Note: the PDK is modified. The flow below ran on ASAP7 with modified .lib files, in which the cells' delays, pin capacitances and power were randomly rescaled. The results are therefore not those of the original ASAP7. The other PDK files (.lef, .gds, wire RC) are unchanged.

`config.mk`:
```
export PLATFORM = asap7
export DESIGN_NAME = vend_dispenser
export DESIGN_NICKNAME = d
export VERILOG_FILES = /design/src/rtl/vend_dispenser.sv
export SDC_FILE = /design/constraint.sdc
export NUM_CORES = 1
export LEC_CHECK = 0
export BC_NLDM_LIB_FILES = /design/modified/asap7sc7p5t_AO_RVT_FF_nldm_211120.lib /design/modified/asap7sc7p5t_INVBUF_RVT_FF_nldm_220122.lib /design/modified/asap7sc7p5t_OA_RVT_FF_nldm_211120.lib /design/modified/asap7sc7p5t_SIMPLE_RVT_FF_nldm_211120.lib /design/modified/asap7sc7p5t_SEQ_RVT_FF_nldm_220123.lib
export BUFFER_PORTS_ARGS = -buffer_cell BUFx2_ASAP7_75t_R
export CAP_MARGIN = 10
export CORE_MARGIN = 1.5
export CORE_UTILIZATION = 45
export CORNER = BC
export CTS_BUF_LIST = BUFx16f_ASAP7_75t_R
export DETAILED_ROUTE_END_ITERATION = 16
export PLACE_DENSITY_LB_ADDON = 0.08
export SYNTH_ARGS = -nofsm -noshare
export SYNTH_HDL_FRONTEND = slang
export SYNTH_SLANG_ARGS = --single-unit
export TNS_END_PERCENT = 5
```
`constraint.sdc`:
```
# times in ps, capacitances in fF
create_clock -name clk -period 248 [get_ports clk]
set_clock_uncertainty 10 [all_clocks]
set_input_delay 37.2 -clock clk [delete_from_list [all_inputs] [get_ports clk]]
set_output_delay 37.2 -clock clk [all_outputs]
set_load 5 [all_outputs]
```
`src/rtl/vend_dispenser.sv`:
```
// vend_dispenser: queues vend/change events, pulses the product solenoid,
// then pays change coin by coin to a hopper over a req/ack handshake.
module vend_dispenser #(
  parameter int SOL_CYCLES  = 4,
  parameter int FIFO_DEPTH  = 4,
  parameter int ACK_TIMEOUT = 16
) (
  input  logic       clk,
  input  logic       rst,
  input  logic       vend,
  input  logic [1:0] change,
  output logic       sol,
  output logic       coin10_req,
  output logic       coin5_req,
  input  logic       coin_ack,
  output logic       full,
  output logic       overflow,
  output logic       fault,
  output logic       idle
);

  localparam int AW   = $clog2(FIFO_DEPTH);
  localparam int CMAX = (SOL_CYCLES > ACK_TIMEOUT) ? SOL_CYCLES : ACK_TIMEOUT;
  localparam int CW   = $clog2(CMAX + 1);

  localparam logic [AW:0]   FULL_CNT = (AW+1)'(FIFO_DEPTH);
  localparam logic [CW-1:0] SOL_LAST = CW'(SOL_CYCLES - 1);
  localparam logic [CW-1:0] TO_LAST  = CW'(ACK_TIMEOUT - 1);

  typedef enum logic [2:0] {
    S_IDLE,
    S_SOL,
    S_PAY,
    S_WAIT_ACK,
    S_WAIT_REL,
    S_FAULT
  } state_t;

  state_t        state_q, state_d;
  logic [CW-1:0] cnt_q, cnt_d;
  logic [1:0]    rem_q, rem_d;
  logic          sol_q, sol_d;
  logic          c10_q, c10_d;
  logic          c5_q, c5_d;
  logic          ovf_q, ovf_d;
  logic          fault_q, fault_d;

  logic [2:0]    mem_q [FIFO_DEPTH];
  logic [AW-1:0] wr_ptr_q, wr_ptr_d;
  logic [AW-1:0] rd_ptr_q, rd_ptr_d;
  logic [AW:0]   count_q, count_d;

  logic       push;
  logic       push_ok;
  logic       pop;
  logic       empty;
  logic       is_full;
  logic [2:0] rd_data;

  assign empty   = (count_q == '0);
  assign is_full = (count_q == FULL_CNT);
  assign push    = vend | (change != 2'd0);
  // fullness is judged before any same-cycle pop
  assign push_ok = push & ~is_full;
  assign rd_data = mem_q[rd_ptr_q];

  always_comb begin
    state_d = state_q;
    cnt_d   = cnt_q;
    rem_d   = rem_q;
    sol_d   = sol_q;
    c10_d   = c10_q;
    c5_d    = c5_q;
    fault_d = fault_q;
    pop     = 1'b0;
    ovf_d   = ovf_q | (push & is_full);
    unique case (state_q)
      S_IDLE: begin
        if (!empty) begin
          pop   = 1'b1;
          rem_d = rd_data[1:0];
          cnt_d = '0;
          if (rd_data[2]) begin
            state_d = S_SOL;
            sol_d   = 1'b1;
          end else begin
            state_d = S_PAY;
          end
        end
      end
      S_SOL: begin
        if (cnt_q == SOL_LAST) begin
          sol_d   = 1'b0;
          state_d = S_PAY;
        end else begin
          cnt_d = cnt_q + 1'b1;
        end
      end
      S_PAY: begin
        cnt_d = '0;
        if (rem_q >= 2'd2) begin
          c10_d   = 1'b1;
          state_d = S_WAIT_ACK;
        end else if (rem_q == 2'd1) begin
          c5_d    = 1'b1;
          state_d = S_WAIT_ACK;
        end else begin
          state_d = S_IDLE;
        end
      end
      S_WAIT_ACK: begin
        if (coin_ack) begin
          rem_d   = c10_q ? (rem_q - 2'd2) : (rem_q - 2'd1);
          c10_d   = 1'b0;
          c5_d    = 1'b0;
          cnt_d   = '0;
          state_d = S_WAIT_REL;
        end else if (cnt_q == TO_LAST) begin
          c10_d   = 1'b0;
          c5_d    = 1'b0;
          fault_d = 1'b1;
          state_d = S_FAULT;
        end else begin
          cnt_d = cnt_q + 1'b1;
        end
      end
      S_WAIT_REL: begin
        if (!coin_ack) begin
          state_d = S_PAY;
        end else if (cnt_q == TO_LAST) begin
          fault_d = 1'b1;
          state_d = S_FAULT;
        end else begin
          cnt_d = cnt_q + 1'b1;
        end
      end
      S_FAULT: begin
        sol_d = 1'b0;
        c10_d = 1'b0;
        c5_d  = 1'b0;
      end
      default: begin
        state_d = S_IDLE;
      end
    endcase
  end

  always_comb begin
    wr_ptr_d = wr_ptr_q;
    rd_ptr_d = rd_ptr_q;
    count_d  = count_q;
    if (push_ok) begin
      wr_ptr_d = wr_ptr_q + 1'b1;
    end
    if (pop) begin
      rd_ptr_d = rd_ptr_q + 1'b1;
    end
    if (push_ok && !pop) begin
      count_d = count_q + 1'b1;
    end else if (!push_ok && pop) begin
      count_d = count_q - 1'b1;
    end
  end

  always_ff @(posedge clk) begin
    if (!rst) begin
      state_q  <= S_IDLE;
      cnt_q    <= '0;
      rem_q    <= '0;
      sol_q    <= 1'b0;
      c10_q    <= 1'b0;
      c5_q     <= 1'b0;
      ovf_q    <= 1'b0;
      fault_q  <= 1'b0;
      wr_ptr_q <= '0;
      rd_ptr_q <= '0;
      count_q  <= '0;
    end else begin
      state_q  <= state_d;
      cnt_q    <= cnt_d;
      rem_q    <= rem_d;
      sol_q    <= sol_d;
      c10_q    <= c10_d;
      c5_q     <= c5_d;
      ovf_q    <= ovf_d;
      fault_q  <= fault_d;
      wr_ptr_q <= wr_ptr_d;
      rd_ptr_q <= rd_ptr_d;
      count_q  <= count_d;
    end
  end

  always_ff @(posedge clk) begin
    if (push_ok) begin
      mem_q[wr_ptr_q] <= {vend, change};
    end
  end

  assign sol        = sol_q;
  assign coin10_req = c10_q;
  assign coin5_req  = c5_q;
  assign full       = is_full;
  assign overflow   = ovf_q;
  assign fault      = fault_q;
  assign idle       = (state_q == S_IDLE) && empty;

endmodule

```
`asap7_excerpts/config.mk`:
```
# Excerpt of asap7/config.mk
# The design's config.mk overrides what is set with ?=.
export DONT_USE_CELLS          = *x1p*_ASAP7* *xp*_ASAP7*
export DONT_USE_CELLS          += SDF* ICG*
export IO_PLACER_H             ?= M4
export IO_PLACER_V             ?= M5
export MIN_ROUTING_LAYER       ?= M2
export MIN_CLK_ROUTING_LAYER   ?= M4
export MAX_ROUTING_LAYER       ?= M7
```
`asap7_excerpts/tech.lef`:
```
# Excerpt of asap7/lef/asap7_tech_1x_201209.lef
LAYER M1
  TYPE ROUTING ;
  DIRECTION VERTICAL ;
  PITCH 0.036 ;
  WIDTH 0.018 ;
END M1
LAYER M2
  TYPE ROUTING ;
  DIRECTION HORIZONTAL ;
  WIDTH 0.018 ;
  PITCH 0.045 0.036 ;
END M2
LAYER M3
  TYPE ROUTING ;
  DIRECTION VERTICAL ;
  PITCH 0.036 ;
  WIDTH 0.018 ;
END M3
LAYER M4
  TYPE ROUTING ;
  DIRECTION HORIZONTAL ;
  PITCH 0.048 ;
  WIDTH 0.024 ;
END M4
LAYER M5
  TYPE ROUTING ;
  DIRECTION VERTICAL ;
  PITCH 0.048 ;
  WIDTH 0.024 ;
END M5
LAYER M6
  TYPE ROUTING ;
  DIRECTION HORIZONTAL ;
  PITCH 0.064 ;
  WIDTH 0.032 ;
END M6
LAYER M7
  TYPE ROUTING ;
  DIRECTION VERTICAL ;
  PITCH 0.064 ;
  WIDTH 0.032 ;
  TYPE ROUTING ;
  DIRECTION VERTICAL ;
END M7
# Excerpt of asap7/lef/asap7sc7p5t_28_R_1x_220121a.lef
SITE asap7sc7p5t
  CLASS CORE ;
  SIZE 0.054 BY 0.270 ;
END asap7sc7p5t
```
`asap7_excerpts/setRC.tcl`:
```
# Excerpt of asap7/setRC.tcl
# Resistance in kohm and capacitance in fF, per um of wire. Final timing uses extracted values instead.
set_layer_rc -layer M2 -resistance 4.62311E-02 -capacitance 1.84542E-01
set_layer_rc -layer M3 -resistance 3.63251E-02 -capacitance 1.53955E-01
set_layer_rc -layer M4 -resistance 2.03083E-02 -capacitance 1.89434E-01
set_layer_rc -layer M5 -resistance 1.93005E-02 -capacitance 1.71593E-01
set_layer_rc -layer M6 -resistance 1.18619E-02 -capacitance 1.76146E-01
set_layer_rc -layer M7 -resistance 1.25311E-02 -capacitance 1.47030E-01
set_wire_rc -signal -resistance 3.23151E-02 -capacitance 1.73323E-01
set_wire_rc -clock -resistance 5.13971E-02 -capacitance 1.44549E-01
```
`asap7_excerpts/modified/cells.lib`:
```
/* modified .lib: these are not the original PDK's values */
/* An excerpt, not the whole library; the values are the modified ones that the flow read. Cells:
   for some kinds of gate, the type with the most total area after synthesis (run 1). Some cells of
   the worst setup path after synthesis (run 1) are included. Delay tables are given for some arcs
   of that path, cut to the rows and columns near its slews and loads. Where several tables fit an
   arc's edges, the slowest sets its delay; tables that set no delay on this path are left out.
   Further tables are examples, with their first few index points only. All files have the units and
   conditions of the first. Other cells, attributes and tables are omitted. */
/* /design/modified/asap7sc7p5t_AO_RVT_FF_nldm_211120.lib (modified) */
library (asap7sc7p5t_AO_RVT_FF_nldm_211120) {
  delay_model : table_lookup;
  capacitive_load_unit (1,ff);
  leakage_power_unit : "1pW";
  time_unit : "1ps";
  voltage_unit : "1V";
  nom_voltage : 0.77;
  lu_table_template (delay_template_7x7_x1) {
    variable_1 : input_net_transition;
    variable_2 : total_output_net_capacitance;
  }
  power_lut_template (power_template_7x7_x1) {
    variable_1 : input_transition_time;
    variable_2 : total_output_net_capacitance;
  }
  cell (AO21x1_ASAP7_75t_R) {
    area : 0.08748;
    leakage_power () {
      value : 157.469;
    }
    pin (Y) {
      direction : output;
      function : "(A1 * A2) + (B)";
      timing () {
        related_pin : "A1";
        timing_sense : positive_unate;
        timing_type : combinational;
        cell_rise (delay_template_7x7_x1) {
          index_1 ("5, 10");
          index_2 ("0.72, 1.44, 2.88");
          values ( \
            "11.8133, 13.9926, 17.896", \
            "12.6544, 14.8373, 18.7356" \
          );
        }
      }
      internal_power () {
        related_pin : "B";
        when : "(!A1 * !A2)";
        rise_power (power_template_7x7_x1) {
          index_1 ("5, 10");
          index_2 ("0.72, 1.44");
          values ( \
            "0.0822116, 0.0860792", \
            "0.0782641, 0.0814466" \
          );
        }
      }
    }
    pin (A1) {
      direction : input;
      capacitance : 0.725409;
    }
    pin (A2) {
      direction : input;
      capacitance : 0.741982;
    }
    pin (B) {
      direction : input;
      capacitance : 0.742322;
    }
  }
}
/* /design/modified/asap7sc7p5t_INVBUF_RVT_FF_nldm_220122.lib (modified) */
library (asap7sc7p5t_INVBUF_RVT_FF_nldm_211120) {
  lu_table_template (delay_template_7x7_x1) {
    variable_1 : input_net_transition;
    variable_2 : total_output_net_capacitance;
  }
  cell (BUFx3_ASAP7_75t_R) {
    area : 0.08748;
    leakage_power () {
      value : 174.823;
    }
    pin (Y) {
      direction : output;
      function : "A";
      timing () {
        related_pin : "A";
        timing_sense : positive_unate;
        timing_type : combinational;
        cell_rise (delay_template_7x7_x1) {
          index_1 ("5, 10, 20");
          index_2 ("2.88, 5.76, 11.52, 23.04");
          values ( \
            "10.882, 13.2582, 17.6162, 26.048", \
            "12.1176, 14.4848, 18.8366, 27.2695", \
            "14.3459, 16.7234, 21.04, 29.4756" \
          );
        }
      }
    }
    pin (A) {
      direction : input;
      capacitance : 0.908502;
    }
  }
  cell (INVx1_ASAP7_75t_R) {
    area : 0.04374;
    leakage_power () {
      value : 62.9493;
    }
    pin (Y) {
      direction : output;
      function : "!A";
      timing () {
        related_pin : "A";
        timing_sense : negative_unate;
        timing_type : combinational;
        cell_rise (delay_template_7x7_x1) {
          index_1 ("5, 10, 20");
          index_2 ("0.72, 1.44, 2.88");
          values ( \
            "5.3025, 7.31871, 11.2668", \
            "6.81146, 9.03558, 12.9658", \
            "8.94693, 11.9012, 16.5565" \
          );
        }
      }
    }
    pin (A) {
      direction : input;
      capacitance : 0.670042;
    }
  }
}
/* /design/modified/asap7sc7p5t_OA_RVT_FF_nldm_211120.lib (modified) */
library (asap7sc7p5t_OA_RVT_FF_nldm_211120) {
  lu_table_template (delay_template_7x7_x1) {
    variable_1 : input_net_transition;
    variable_2 : total_output_net_capacitance;
  }
  cell (OA21x2_ASAP7_75t_R) {
    area : 0.10206;
    leakage_power () {
      value : 226.131;
    }
    pin (Y) {
      direction : output;
      function : "(A1 * B) + (A2 * B)";
      timing () {
        related_pin : "A2";
        timing_sense : positive_unate;
        timing_type : combinational;
        cell_rise (delay_template_7x7_x1) {
          index_1 ("10, 20, 40");
          index_2 ("1.44, 2.88");
          values ( \
            "17.7541, 20.4708", \
            "20.6711, 23.3808", \
            "24.662, 27.4424" \
          );
        }
      }
    }
    pin (A1) {
      direction : input;
      capacitance : 0.544154;
    }
    pin (A2) {
      direction : input;
      capacitance : 0.570671;
    }
    pin (B) {
      direction : input;
      capacitance : 0.559962;
    }
  }
}
/* /design/modified/asap7sc7p5t_SIMPLE_RVT_FF_nldm_211120.lib (modified) */
library (asap7sc7p5t_SIMPLE_RVT_FF_nldm_250407) {
  lu_table_template (delay_template_7x7) {
    variable_1 : input_net_transition;
    variable_2 : total_output_net_capacitance;
  }
  power_lut_template (power_template_7x7) {
    variable_1 : input_transition_time;
    variable_2 : total_output_net_capacitance;
  }
  cell (AND2x2_ASAP7_75t_R) {
    area : 0.08748;
    pin (Y) {
      direction : output;
      function : "(A * B)";
      timing () {
        related_pin : "B";
        timing_sense : positive_unate;
        timing_type : combinational;
        cell_rise (delay_template_7x7) {
          index_1 ("5, 10, 20");
          index_2 ("1.44, 2.88");
          values ( \
            "9.02261, 10.5797", \
            "9.92459, 11.4749", \
            "11.5779, 13.1274" \
          );
        }
      }
    }
    pin (A) {
      direction : input;
      capacitance : 0.480698;
    }
    pin (B) {
      direction : input;
      capacitance : 0.490459;
    }
  }
  cell (AND3x1_ASAP7_75t_R) {
    area : 0.08748;
    cell_leakage_power : 81.8925;
    leakage_power () {
      value : 81.8925;
    }
    pin (Y) {
      direction : output;
      function : "(A * B * C)";
    }
    pin (A) {
      direction : input;
      capacitance : 0.555324;
    }
    pin (B) {
      direction : input;
      capacitance : 0.52058;
    }
    pin (C) {
      direction : input;
      capacitance : 0.548604;
    }
  }
  cell (NAND2x1_ASAP7_75t_R) {
    area : 0.08748;
    cell_leakage_power : 95.6599;
    leakage_power () {
      value : 95.6599;
    }
    pin (Y) {
      direction : output;
      function : "(!A) + (!B)";
      timing () {
        related_pin : "A";
        timing_sense : negative_unate;
        timing_type : combinational;
        cell_rise (delay_template_7x7) {
          index_1 ("10, 20, 40");
          index_2 ("1.44, 2.88, 5.76");
          values ( \
            "11.4082, 15.3268, 23.0008", \
            "14.6909, 18.764, 26.4519", \
            "19.5726, 24.8797, 33.49" \
          );
        }
      }
    }
    pin (A) {
      direction : input;
      capacitance : 1.19767;
    }
    pin (B) {
      direction : input;
      capacitance : 1.19941;
    }
  }
  cell (NOR2x1_ASAP7_75t_R) {
    area : 0.08748;
    cell_leakage_power : 104.59;
    leakage_power () {
      value : 104.59;
    }
    pin (Y) {
      direction : output;
      function : "(!A * !B)";
      timing () {
        related_pin : "A";
        timing_sense : negative_unate;
        timing_type : combinational;
        cell_rise (delay_template_7x7) {
          index_1 ("5, 10");
          index_2 ("0.72, 1.44");
          values ( \
            "7.07036, 9.03887", \
            "8.34035, 10.3717" \
          );
        }
      }
      internal_power () {
        related_pin : "B";
        rise_power (power_template_7x7) {
          index_1 ("5, 10, 20");
          index_2 ("0.72, 1.44");
          values ( \
            "0.407944, 0.417372", \
            "0.397462, 0.40528", \
            "0.39561, 0.399577" \
          );
        }
      }
    }
    pin (A) {
      direction : input;
      capacitance : 0.947813;
    }
    pin (B) {
      direction : input;
      capacitance : 0.960645;
    }
  }
  cell (OR3x1_ASAP7_75t_R) {
    area : 0.08748;
    cell_leakage_power : 159.447;
    leakage_power () {
      value : 159.447;
    }
    pin (Y) {
      direction : output;
      function : "(A) + (B) + (C)";
      timing () {
        related_pin : "A";
        timing_sense : positive_unate;
        timing_type : combinational;
        cell_rise (delay_template_7x7) {
          index_1 ("5, 10, 20");
          index_2 ("0.72, 1.44");
          values ( \
            "6.19103, 7.48098", \
            "7.06316, 8.35475", \
            "8.25443, 9.56462" \
          );
        }
      }
    }
    pin (A) {
      direction : input;
      capacitance : 0.679843;
    }
    pin (B) {
      direction : input;
      capacitance : 0.637714;
    }
    pin (C) {
      direction : input;
      capacitance : 0.672119;
    }
  }
  cell (XNOR2x2_ASAP7_75t_R) {
    area : 0.16038;
    cell_leakage_power : 230.004;
    leakage_power () {
      value : 230.004;
    }
    pin (Y) {
      direction : output;
      function : "(A * B) + (!A * !B)";
      timing () {
        related_pin : "A";
        timing_sense : negative_unate;
        timing_type : combinational;
        when : "!B";
        cell_fall (delay_template_7x7) {
          index_1 ("10, 20");
          index_2 ("1.44, 2.88");
          values ( \
            "23.7779, 26.1484", \
            "25.9747, 28.3349" \
          );
        }
      }
      timing () {
        related_pin : "B";
        timing_sense : non_unate;
        timing_type : combinational;
        cell_rise (delay_template_7x7) {
          index_1 ("5, 10");
          index_2 ("1.44, 2.88");
          values ( \
            "18.658, 20.7492", \
            "20.0082, 22.093" \
          );
        }
      }
    }
    pin (A) {
      direction : input;
      capacitance : 1.34198;
    }
    pin (B) {
      direction : input;
      capacitance : 1.25778;
    }
  }
}
/* /design/modified/asap7sc7p5t_SEQ_RVT_FF_nldm_220123.lib (modified) */
library (asap7sc7p5t_SEQ_RVT_FF_nldm_220123) {
  lu_table_template (delay_template_7x7) {
    variable_1 : input_net_transition;
    variable_2 : total_output_net_capacitance;
  }
  power_lut_template (passive_power_template_7x1) {
    variable_1 : input_transition_time;
  }
  cell (DFFHQNx1_ASAP7_75t_R) {
    area : 0.2916;
    leakage_power () {
      value : 372.224;
    }
    pin (QN) {
      direction : output;
      function : "IQN";
      timing () {
        related_pin : "CLK";
        timing_sense : non_unate;
        timing_type : rising_edge;
        cell_fall (delay_template_7x7) {
          index_1 ("5, 10, 20");
          index_2 ("1.44, 2.88, 5.76, 11.52");
          values ( \
            "36.1469, 41.9812, 50.9298, 65.8551", \
            "37.6903, 43.526, 52.4735, 67.3841", \
            "40.4334, 46.2629, 55.2135, 70.1546" \
          );
        }
      }
    }
    pin (CLK) {
      direction : input;
      capacitance : 0.50635;
      internal_power () {
        when : "(!D * !QN)";
        fall_power (passive_power_template_7x1) {
          index_1 ("5, 10, 20");
          values ( \
            "0.613148, 0.608199, 0.603794" \
          );
        }
      }
    }
    pin (D) {
      direction : input;
      capacitance : 0.602709;
    }
    ff (IQN,IQNN) {
      clocked_on : "CLK";
      next_state : "!D";
    }
  }
}
```
The following results are with the modified .lib, not the original.
== Use of the excerpt's cells after synthesis (run 1) ==
Instances and area
  DFFHQNx1: number 36, total area 10.498 µm²
  AO21x1: number 25, total area 2.187 µm²
  NOR2x1: number 18, total area 1.575 µm²
  AND3x1: number 16, total area 1.400 µm²
  OA21x2: number 13, total area 1.327 µm²
  INVx1: number 28, total area 1.225 µm²
  OR3x1: number 14, total area 1.225 µm²
  AND2x2: number 12, total area 1.050 µm²
  NAND2x1: number 10, total area 0.875 µm²
  BUFx3: number 6, total area 0.525 µm²
  XNOR2x2: number 3, total area 0.481 µm²
  types not in the excerpt (21): number 55, total area 6.751 µm²
  all cells: number 236, total area 29.116 µm²

== Cell delays on the worst setup path before layout (run 1) ==
Ideal clock, no wire load.
Launch
  path kind: register to register
  launch clock arrival: 0.0 ps
Arcs
  DFFHQNx1: pins CLK -> QN, transitions rise -> fall, slew at the input 0.0 ps, load capacitance 5.00 fF, cell delay 47.0 ps
  NAND2x1: pins A -> Y, transitions fall -> rise, slew at the input 35.0 ps, load capacitance 2.96 fF, cell delay 23.6 ps
  OA21x2: pins A2 -> Y, transitions rise -> rise, slew at the input 28.2 ps, load capacitance 0.91 fF, cell delay 21.3 ps
  BUFx3: pins A -> Y, transitions rise -> rise, slew at the input 8.8 ps, load capacitance 6.57 fF, cell delay 14.8 ps
  XNOR2x2: pins A -> Y, transitions rise -> fall, slew at the input 13.3 ps, load capacitance 1.14 fF, cell delay 24.0 ps
  XNOR2x2: pins B -> Y, transitions fall -> rise, slew at the input 7.2 ps, load capacitance 0.49 fF, cell delay 17.9 ps
  AND2x2: pins B -> Y, transitions rise -> rise, slew at the input 5.8 ps, load capacitance 0.60 fF, cell delay 8.3 ps
At the end point
  arrival time: 156.8 ps
  data required time: 223.1 ps
  setup slack: 66.3 ps

The following results are with the modified .lib, not the original.
==> results.ini, run 1 <==
[outcome]
status = finished, final reports clean

[critical_path]
crit_type = flip-flop to output pin
cp-end-kind = output pin
start_kind = flip-flop
crit_chain = AND3x1, NAND2x2, INVx3, BUFx2
reg2regPathDepth = 5
cpMaxStageDelayCell = DFFHQNx1
slowest_delay_ps = 70
r2r_setup_slack_ps = 52
r2r-end = rem_q[1]
cp.required_ps = 201
path_max_fanout = 13
arrival_ps = 161
r2r-start = state_q[2]

[finish]
layout_common_cells = DFFHQNx1, INVx1, AO21x1
mostFrequentLayoutCell = DFFHQNx1
fillers = 324
areaGrowthSynthToFinish_pct = 12.42
diodes = 0
drive_above_1_share = 0.2955
num-nets-final = 252
finalInstanceArea_um2 = 32.73

[run]
cap_violations = 0

[place]
gp_congestion = 0.5323
io_buffers = 12
place_area_um2 = 30.94
pre_cts_ws_ps = 51.68
dp_hpwl_um = 373.4

[worst_hold_path]
whs_path_depth = 2
min_from = vend
holdPathEnd = mem_q[2][2]
hp-class = input port to flip-flop

[timing]
period_share = 0.8391
timing.fmax_ghz = 4.805
setup_tns_ps = 0
max_slew_margin = 0.7420
fin_crit_ps = 208.1
grt_setup_unrepaired = false
final_max_slew_viol_count = 0
finalHoldViolCount = 0
setup_violations = 0
final.setup.worst_slack_ps = 39.90
tightest_slew_ps = 82.56
whs_ps = 16.02

[yosys]
synth_area_um2 = 29.12
syn_nets = 242
avgSynthCellArea_um2 = 0.1234
yosys_warnings = 1
synthCells = 236
synth_cell_types = 32
yosys_register_bits = 36
yosysSeqAreaShare = 0.3605

[cts]
cts_hold_buffers = 0
cts_setup_buffers = 0
clockBufferDepth = 2
cts_made_buffers = 5
cts_root_buffer = BUFx16f
cts-htree-levels = 2
cts_sinks = 36
cts_tree = done
clk_latency_ps = 28
cts.clk_slew.worst_paths_ps = 7
cts_resized = 0

[die]
ios = 13
start_util = 0.4653
rows = 29
dieWidth_um = 11.04
die_area_um2 = 121.9
core_area_um2 = 62.58
die_h_um = 11.04

[drt]
firstDrtPassIters = 2
drc = 0
vias_per_cell = 6.630
wl_m4_um = 31
wl_m2_um = 232
wl_m3_um = 222
ant_nets = 0
vias = 2022
drt_wl_total_um = 502
wire_per_inst_um = 1.646
drtIter0Drc = 63

[pwr]
leakage_nw = 39.41
vdd_drop_max_uv = 6513
p_per_area_mw_per_mm2 = 33360

[grt]
gr-total-overflow = 0
grt_first_pass_wirelength_um = 824
grt_use_total = 0.05139
grt_max_degree = 23
grt_pass1_vias = 1836

how the worst max path moves through the flow:
stage,startpoint,to,slack [ps],cells after the start
after global routing,state_q[2],idle,34,4
after global placement,state_q[2],rem_q[0],52,5
after detailed placement,state_q[2],rem_q[0],52,5
final,state_q[2],idle,40,4
after floorplan,count_q[0],count_q[0],66,6
after CTS,state_q[2],idle,40,4
cell families after synthesis:
group / share of synthesized area
and+or+nand+nor: 0.2994
xor gates and xnor gates: 0.02203
buffers and inverters: 0.07411
DFF: 0.3605
AOI/OAI and AO/OA: 0.2439
state kept, by name, indices dropped and copies added (netlist names), named ones only:
| register | flops |
|---|---|
| state_q | 3 |
| sol | 1 |
| rem_q | 2 |
| rd_ptr_q | 2 |
| cnt_q | 5 |
| mem_q | 12 |
| count_q | 3 |
| coin10_req | 1 |
| coin5_req | 1 |
| overflow | 1 |
| fault | 1 |
| wr_ptr_q | 2 |
Yosys cell counts (all sizes together):
| library cell | count | share of area |
|---|---|---|
| OA33 | 1 | 0.0050 |
| NOR2 | 19 | 0.059 |
| AND5 | 2 | 0.0080 |
| BUF | 9 | 0.026 |
| INV | 31 | 0.049 |
| AND3 | 17 | 0.055 |
| OAI21 | 2 | 0.0080 |
| OA21 | 13 | 0.046 |
| AND2 | 12 | 0.036 |
| OR3 | 14 | 0.042 |
| AOI21 | 2 | 0.0080 |
| AO211 | 3 | 0.024 |
| NOR3 | 1 | 0.0055 |
| NAND3 | 2 | 0.011 |
| AOI211 | 2 | 0.012 |
| OAI22 | 1 | 0.0050 |
| AO32 | 6 | 0.024 |
| AND4 | 7 | 0.025 |
| AO21 | 25 | 0.075 |
| XOR2 | 1 | 0.0055 |
| OA211 | 8 | 0.032 |
| DFFHQN | 36 | 0.36 |
| AOI22 | 1 | 0.0050 |
| XNOR2 | 3 | 0.017 |
| OR2 | 6 | 0.018 |
| NAND2 | 12 | 0.040 |
through the flow:
stage          total power [mW]  std cells    util
6_report                  1.092        305  0.5231
5_1_grt                   1.133        305  0.5231
4_1_cts                   1.097        305  0.5231
3_5_place_dp             0.8411        297  0.4944
3_3_place_gp             0.8425        297  0.4944
2_1_floorplan            0.7929        236       -
layer usage:
metal,part of all wire,GRT usage,vias to the layer above
M7,0,0,-
M6,0,0,0
M5,0.030,0.01619,0
M4,0.062,0.01404,14
M3,0.44,0.09424,81
M2,0.46,0.1262,1092
M1,-,-,835
where the power goes:
| part | switching, mW | leakage [nW] | total [mW] | internal [mW] |
|---|---|---|---|---|
| clock | 0.104 | 2.41 | 0.254 | 0.150 |
| combinational | 0.262 | 22.7 | 0.474 | 0.212 |
| sequential | 0.0777 | 14.3 | 0.364 | 0.286 |
layout make-up:
type                       instances  area (um^2)  area share
inverter                          31        1.414     0.04321
multi-input combinational        160        16.46      0.5029
timing repair buffer              12       0.8748     0.02673
clock buffer                       5        1.604     0.04900
tap                               58        1.691     0.05167
clock inverter                     3       0.1895    0.005791
sequential                        36        10.50      0.3207
worst max-delay path, delay by kind of cell (launching register included):
| family | cells | cell delay [ps] |
|---|---|---|
| and+or+nand+nor | 2 | 38 |
| buffers and inverters | 2 | 24 |
| DFF | 1 | 70 |
Note: power is estimated with default switching activity, not from simulation.
==> inputs of run 2 (changes only) <==
--- a/config.mk
+++ b/config.mk
@@ -5,6 +5,7 @@
 export SDC_FILE = /design/constraint.sdc
 export NUM_CORES = 1
 export LEC_CHECK = 0
+export ABC_AREA = 1
 export BC_NLDM_LIB_FILES = /design/modified/asap7sc7p5t_AO_RVT_FF_nldm_211120.lib /design/modified/asap7sc7p5t_INVBUF_RVT_FF_nldm_220122.lib /design/modified/asap7sc7p5t_OA_RVT_FF_nldm_211120.lib /design/modified/asap7sc7p5t_SIMPLE_RVT_FF_nldm_211120.lib /design/modified/asap7sc7p5t_SEQ_RVT_FF_nldm_220123.lib
 export BUFFER_PORTS_ARGS = -buffer_cell BUFx2_ASAP7_75t_R
 export CAP_MARGIN = 10
==> constraint.sdc (replaced) <==
# times in ps, capacitances in fF
create_clock -name clk -period 210 [get_ports clk]
set_clock_uncertainty 10 [all_clocks]
set_input_delay 31.5 -clock clk [delete_from_list [all_inputs] [get_ports clk]]
set_output_delay 31.5 -clock clk [all_outputs]
set_load 5 [all_outputs]
The following results are with the modified .lib, not the original.
==> run 2 against run 1 <==
Net effect:
- core utilization down 0.79 points
- final area rose by 4.6%
- first-iteration DRC count shrank 81%
- critical endpoint unchanged
- sequential share of layout area down 1.4 points
- via count is 0.74% lower
- largest cell class unchanged
- critical path depth is 1 lower
- combinational power up 31%
- synthesized area increased by 5.5%
- clock-buffer cell count unchanged
==> results.ini, run 2 <==
[timing]
finalHoldViolCount = 0
fin_crit_ps = 180.5
setup_violations = 0
final_max_slew_viol_count = 0
period_share = 0.8597
max_slew_margin = 0.8410
grt_setup_unrepaired = false
setup_tns_ps = 0
whs_ps = 11.56
timing.fmax_ghz = 5.539
tightest_slew_ps = 50.88

[place]
gp_congestion = 0.5195
io_buffers = 12
place_area_um2 = 32.43
dp_hpwl_um = 381.7

[finish]
diodes = 0
layout_common_cells = DFFHQNx1, NOR2x1, INVx1, AND3x1, OAI21x1
largest-register = mem_q
mostFrequentLayoutCell = DFFHQNx1
fillers = 366
largest_reg_flops = 12
drive_above_1_share = 0.2884
num-nets-final = 272
finalInstanceArea_um2 = 34.25
areaGrowthSynthToFinish_pct = 11.49
top_regs = mem_q: 12 flops, cnt_q: 5 flops
final_util = 0.5151

[cts]
cts_tree = done
cts_made_buffers = 5
clockBufferDepth = 2
cts_setup_buffers = 0
clk_latency_ps = 28
cts_root_buffer = BUFx16f
cts_hold_buffers = 0
cts_sinks = 36
cts_resized = 0
cts.clk_slew.worst_paths_ps = 7
cts-htree-levels = 2

[outcome]
status = finished, final reports clean

[critical_path]
path_max_fanout = 8
cp-end-kind = output pin
r2r_setup_slack_ps = 41
start_kind = flip-flop
arrival_ps = 139
cp.required_ps = 169
crit_type = flip-flop to output pin

[drt]
drtIter0Drc = 12
drc = 0
ant_nets = 0
wire_per_inst_um = 1.535
vias = 2007
drt_wl_total_um = 502
firstDrtPassIters = 2
vias_per_cell = 6.138

[die]
die_h_um = 11.26
core_area_um2 = 66.48
dieWidth_um = 11.26
rows = 30
start_util = 0.4621
die_area_um2 = 126.8
ios = 13

[yosys]
synthTopCellsByArea = DFFHQNx1, NOR2x1, AND3x1
avgSynthCellArea_um2 = 0.1209
synthCells = 254
ys.flop_type = DFFHQNx1
synth_most_common_cell = DFFHQNx1
yosys_warnings = 1
synth_cell_types = 30
synth.top_cell.area_share = 0.3417
synth_area_um2 = 30.72
yosys.area.top_type = DFFHQNx1
synth_async_sr_flop_share = 0
yosysSeqAreaShare = 0.3417
syn_nets = 260
yosys_register_bits = 36
synthTopCellsByCount = DFFHQNx1, NOR2x1, AND3x1, INVx1, OAI21x1

[pwr]
vdd_drop_max_uv = 9801
leakage_nw = 42.34
switching_power_mw = 0.5569
p_clk_frac = 0.229
comb_power_share = 0.460
seqPwrFrac = 0.311
power.share.switching = 0.4134
p_per_area_mw_per_mm2 = 39330
internal-power_mw = 0.7901

[grt]
grt_use_total = 0.05180
gr-total-overflow = 0
grt_max_degree = 16
grt_pass1_vias = 1893
grt_first_pass_wirelength_um = 852

[worst_hold_path]
hp-class = input port to flip-flop

[run]
cap_violations = 0

run 2: cell types whose count changed after synthesis, moves of 6 or more:
cell | before | now
AND3x1 | 16 | 31
AOI21x1 | 2 | 10
AO32x1 | 6 | 0
AO21x1 | 25 | 10
AND4x1 | 7 | 1
NOR2x1 | 18 | 32
OA211x2 | 8 | 0
AO21x2 | 0 | 12
OAI21x1 | 2 | 16
OR3x1 | 14 | 4
run 2: per-stage QoR:
step,worst slack (ps),power [mW],cells
after floorplan,47.73,0.9955,254
after global placement,40.46,1.044,319
after detailed placement,40.88,1.045,319
after CTS,31.46,1.354,327
after global routing,27.85,1.397,327
final,29.45,1.347,327
run 2: routing by layer:
metal	GRT usage	wire length, um	part of all wire
M7	0	0	0
M6	0	0	0
M5	0.01461	13	0.026
M4	0.01991	25	0.050
M3	0.09401	225	0.45
M2	0.1246	238	0.47
run 2: power groups by stage:
stage	combinational (mW)	clock, mW	sequential [mW]
after floorplan	0.580	0	0.415
after global placement	0.620	0	0.424
after detailed placement	0.621	0	0.424
after CTS	0.624	0.310	0.420
after global routing	0.655	0.318	0.425
final	0.620	0.308	0.419
run 2: logic make-up after synthesis:
kind of cell,Yosys count,synth area share
AND/OR/NAND/NOR,115,0.3541
AO/OA/AOI/OAI,57,0.1970
buffers and inverters,41,0.08068
flip-flops,36,0.3417
XOR/XNOR,5,0.02658
run 2: path summary, 6_finish.rpt:
kind / start / endpoint / depth (start not counted)
worst max-delay path: state_q[2] / idle / 3
worst min-delay path: rst / rd_ptr_q[0] / 2
worst max register to register: state_q[2] / count_q[0] / 5
worst min register to register: coin5_req / coin5_req / 2
run 2: worst max-delay path: stages, from the launching register on:
cell and delay [ps]:
DFFHQNx1 54, AND3x1 26, AND2x4 12, BUFx2 15
run 2: final cells by class:
class / instances / area [um^2] / area share
Clock buffer: 5 / 1.604 / 0.04683
Multi-Input combinational cell: 177 / 17.74 / 0.5181
Sequential cell: 36 / 10.50 / 0.3065
Timing Repair Buffer: 13 / 0.9623 / 0.02810
Tap cell: 60 / 1.750 / 0.05109
Clock inverter: 3 / 0.2187 / 0.006386
Inverter: 33 / 1.473 / 0.04300
==> inputs of run 3 (changes only) <==
--- a/config.mk
+++ b/config.mk
@@ -5,7 +5,6 @@
 export SDC_FILE = /design/constraint.sdc
 export NUM_CORES = 1
 export LEC_CHECK = 0
-export ABC_AREA = 1
 export BC_NLDM_LIB_FILES = /design/modified/asap7sc7p5t_AO_RVT_FF_nldm_211120.lib /design/modified/asap7sc7p5t_INVBUF_RVT_FF_nldm_220122.lib /design/modified/asap7sc7p5t_OA_RVT_FF_nldm_211120.lib /design/modified/asap7sc7p5t_SIMPLE_RVT_FF_nldm_211120.lib /design/modified/asap7sc7p5t_SEQ_RVT_FF_nldm_220123.lib
 export BUFFER_PORTS_ARGS = -buffer_cell BUFx2_ASAP7_75t_R
 export CAP_MARGIN = 10
The following results are with the modified .lib, not the original.
==> run 3 against run 2 <==
Net effect:
- combinational power down 4.0%
- power up 0.30%
- global-route usage up 0.14 points
- critical endpoint unchanged
- highest routed layer unchanged
==> results.ini, run 3 (synthesis gave the netlist of run 1 again) <==
[outcome]
status = finished, final reports clean

[place]
gp_congestion = 0.5329
dp_hpwl_um = 389.2
placed_cells = 302
pre_cts_ws_ps = 26.04
io_buffers = 12

[drt]
firstDrtPassIters = 4
wire_per_inst_um = 1.684
vias = 2037
drt_wl_total_um = 522
wl_m4_um = 35
wl_m3_um = 240
drc = 0
drtIter0Drc = 48
wl_m2_um = 229
vias_per_cell = 6.571
ant_nets = 0

[critical_path]
r2r_setup_slack_ps = 27
crit_start = state_q[2]
crit_chain = AND3x1, NAND2x2, INVx3, BUFx2
arrival_ps = 149
cpMaxStageDelayCell = DFFHQNx1
cp.required_ps = 169
cp-end-kind = output pin
crit_buf_inv = 2
r2r-start = state_q[0]
path_max_fanout = 7
start_kind = flip-flop
crit_type = flip-flop to output pin
critPathTopFamily = flip-flops
slowest_delay_ps = 59

[die]
dieWidth_um = 11.04
die_h_um = 11.04
ios = 13
die_area_um2 = 121.9
start_util = 0.4653
core_area_um2 = 62.58
rows = 29

[timing]
timing.fmax_ghz = 5.249
tightest_slew_ps = 63.68
max_slew_margin = 0.8010
final.setup.worst_slack_ps = 19.50
setup_violations = 0
final_max_slew_viol_count = 0
finalHoldViolCount = 0
period_share = 0.9071
grt_setup_unrepaired = false
fin_crit_ps = 190.5
setup_tns_ps = 0

[cts]
cts_tree = done
clk_latency_ps = 29
cts.clk_slew.worst_paths_ps = 8
cts_root_buffer = BUFx16f
cts-htree-levels = 2
cts_hold_buffers = 0
cts_setup_buffers = 0
clockBufferDepth = 2
cts_sinks = 36
cts_made_buffers = 5
cts_resized = 0

[finish]
top_regs = mem_q: 12 flops, cnt_q: 5 flops
areaGrowthSynthToFinish_pct = 14.92
stdcell_count = 310
diodes = 0
mostFrequentLayoutCell = DFFHQNx1
drive_above_1_share = 0.3135
layout_common_cells = DFFHQNx1, INVx1, AO21x1
regArea_um2 = 10.50
largest_reg_flops = 12
num-nets-final = 257
largest-register = mem_q
multi_input_area_um2 = 16.46
fillers = 368

[grt]
grt_use_total = 0.05318
grt_max_degree = 23
grt_first_pass_wirelength_um = 848
grt_pass1_vias = 1799
gr-total-overflow = 0

[pwr]
vdd_drop_max_uv = 8121
p_per_area_mw_per_mm2 = 40380
leakage_nw = 40.64
power_mw = 1.351

[worst_hold_path]
min_from = vend
hp-class = input port to flip-flop

[run]
cap_violations = 0

## run 3: worst paths after layout
| kind | endpoint | cells past startpoint |
|---|---|---|
| max | idle | 4 |
| min | mem_q[1][2] | 2 |
| max reg2reg | cnt_q[3] | 5 |
| min reg2reg | rd_ptr_q[0] | 2 |
## run 3: worst reg2reg max path, stage delays in order, from the launching register on
cell and delay [ps]:
DFFHQNx1 51, INVx2 22, NAND2x2 15, AOI211x1 20
OA21x2 33, AO32x1 24
## run 3: cell type report
type,instances,area share
flip-flops and latches,36,0.3137
well taps,58,0.05054
repair buffers,17,0.03922
inverters,31,0.04227
clock inverters,2,0.004793
multi-input cells,160,0.4919
clock buffers,6,0.05752
## run 3: per-stage QoR
step,utilization,hold slack (ps),instance area (um^2)
floorplan,-,24.43,29.12
global placement,0.5014,31.93,31.38
detailed placement,0.5014,32.15,31.38
CTS,0.5347,9.918,33.46
global route,0.5347,9.945,33.46
finish,0.5347,8.474,33.46
## run 3: routing by layer
metal | part of all wire | track usage
M2 | 0.44 | 0.1300
M4 | 0.067 | 0.01470
M6 | 0 | 0
M3 | 0.46 | 0.09624
M7 | 0 | 0
M5 | 0.033 | 0.01923
## run 3: power breakdown
group / switching (mW) / internal, mW
Combinational: 0.333 / 0.262
Clock: 0.132 / 0.211
Sequential: 0.0752 / 0.338
Total: 0.541 / 0.810
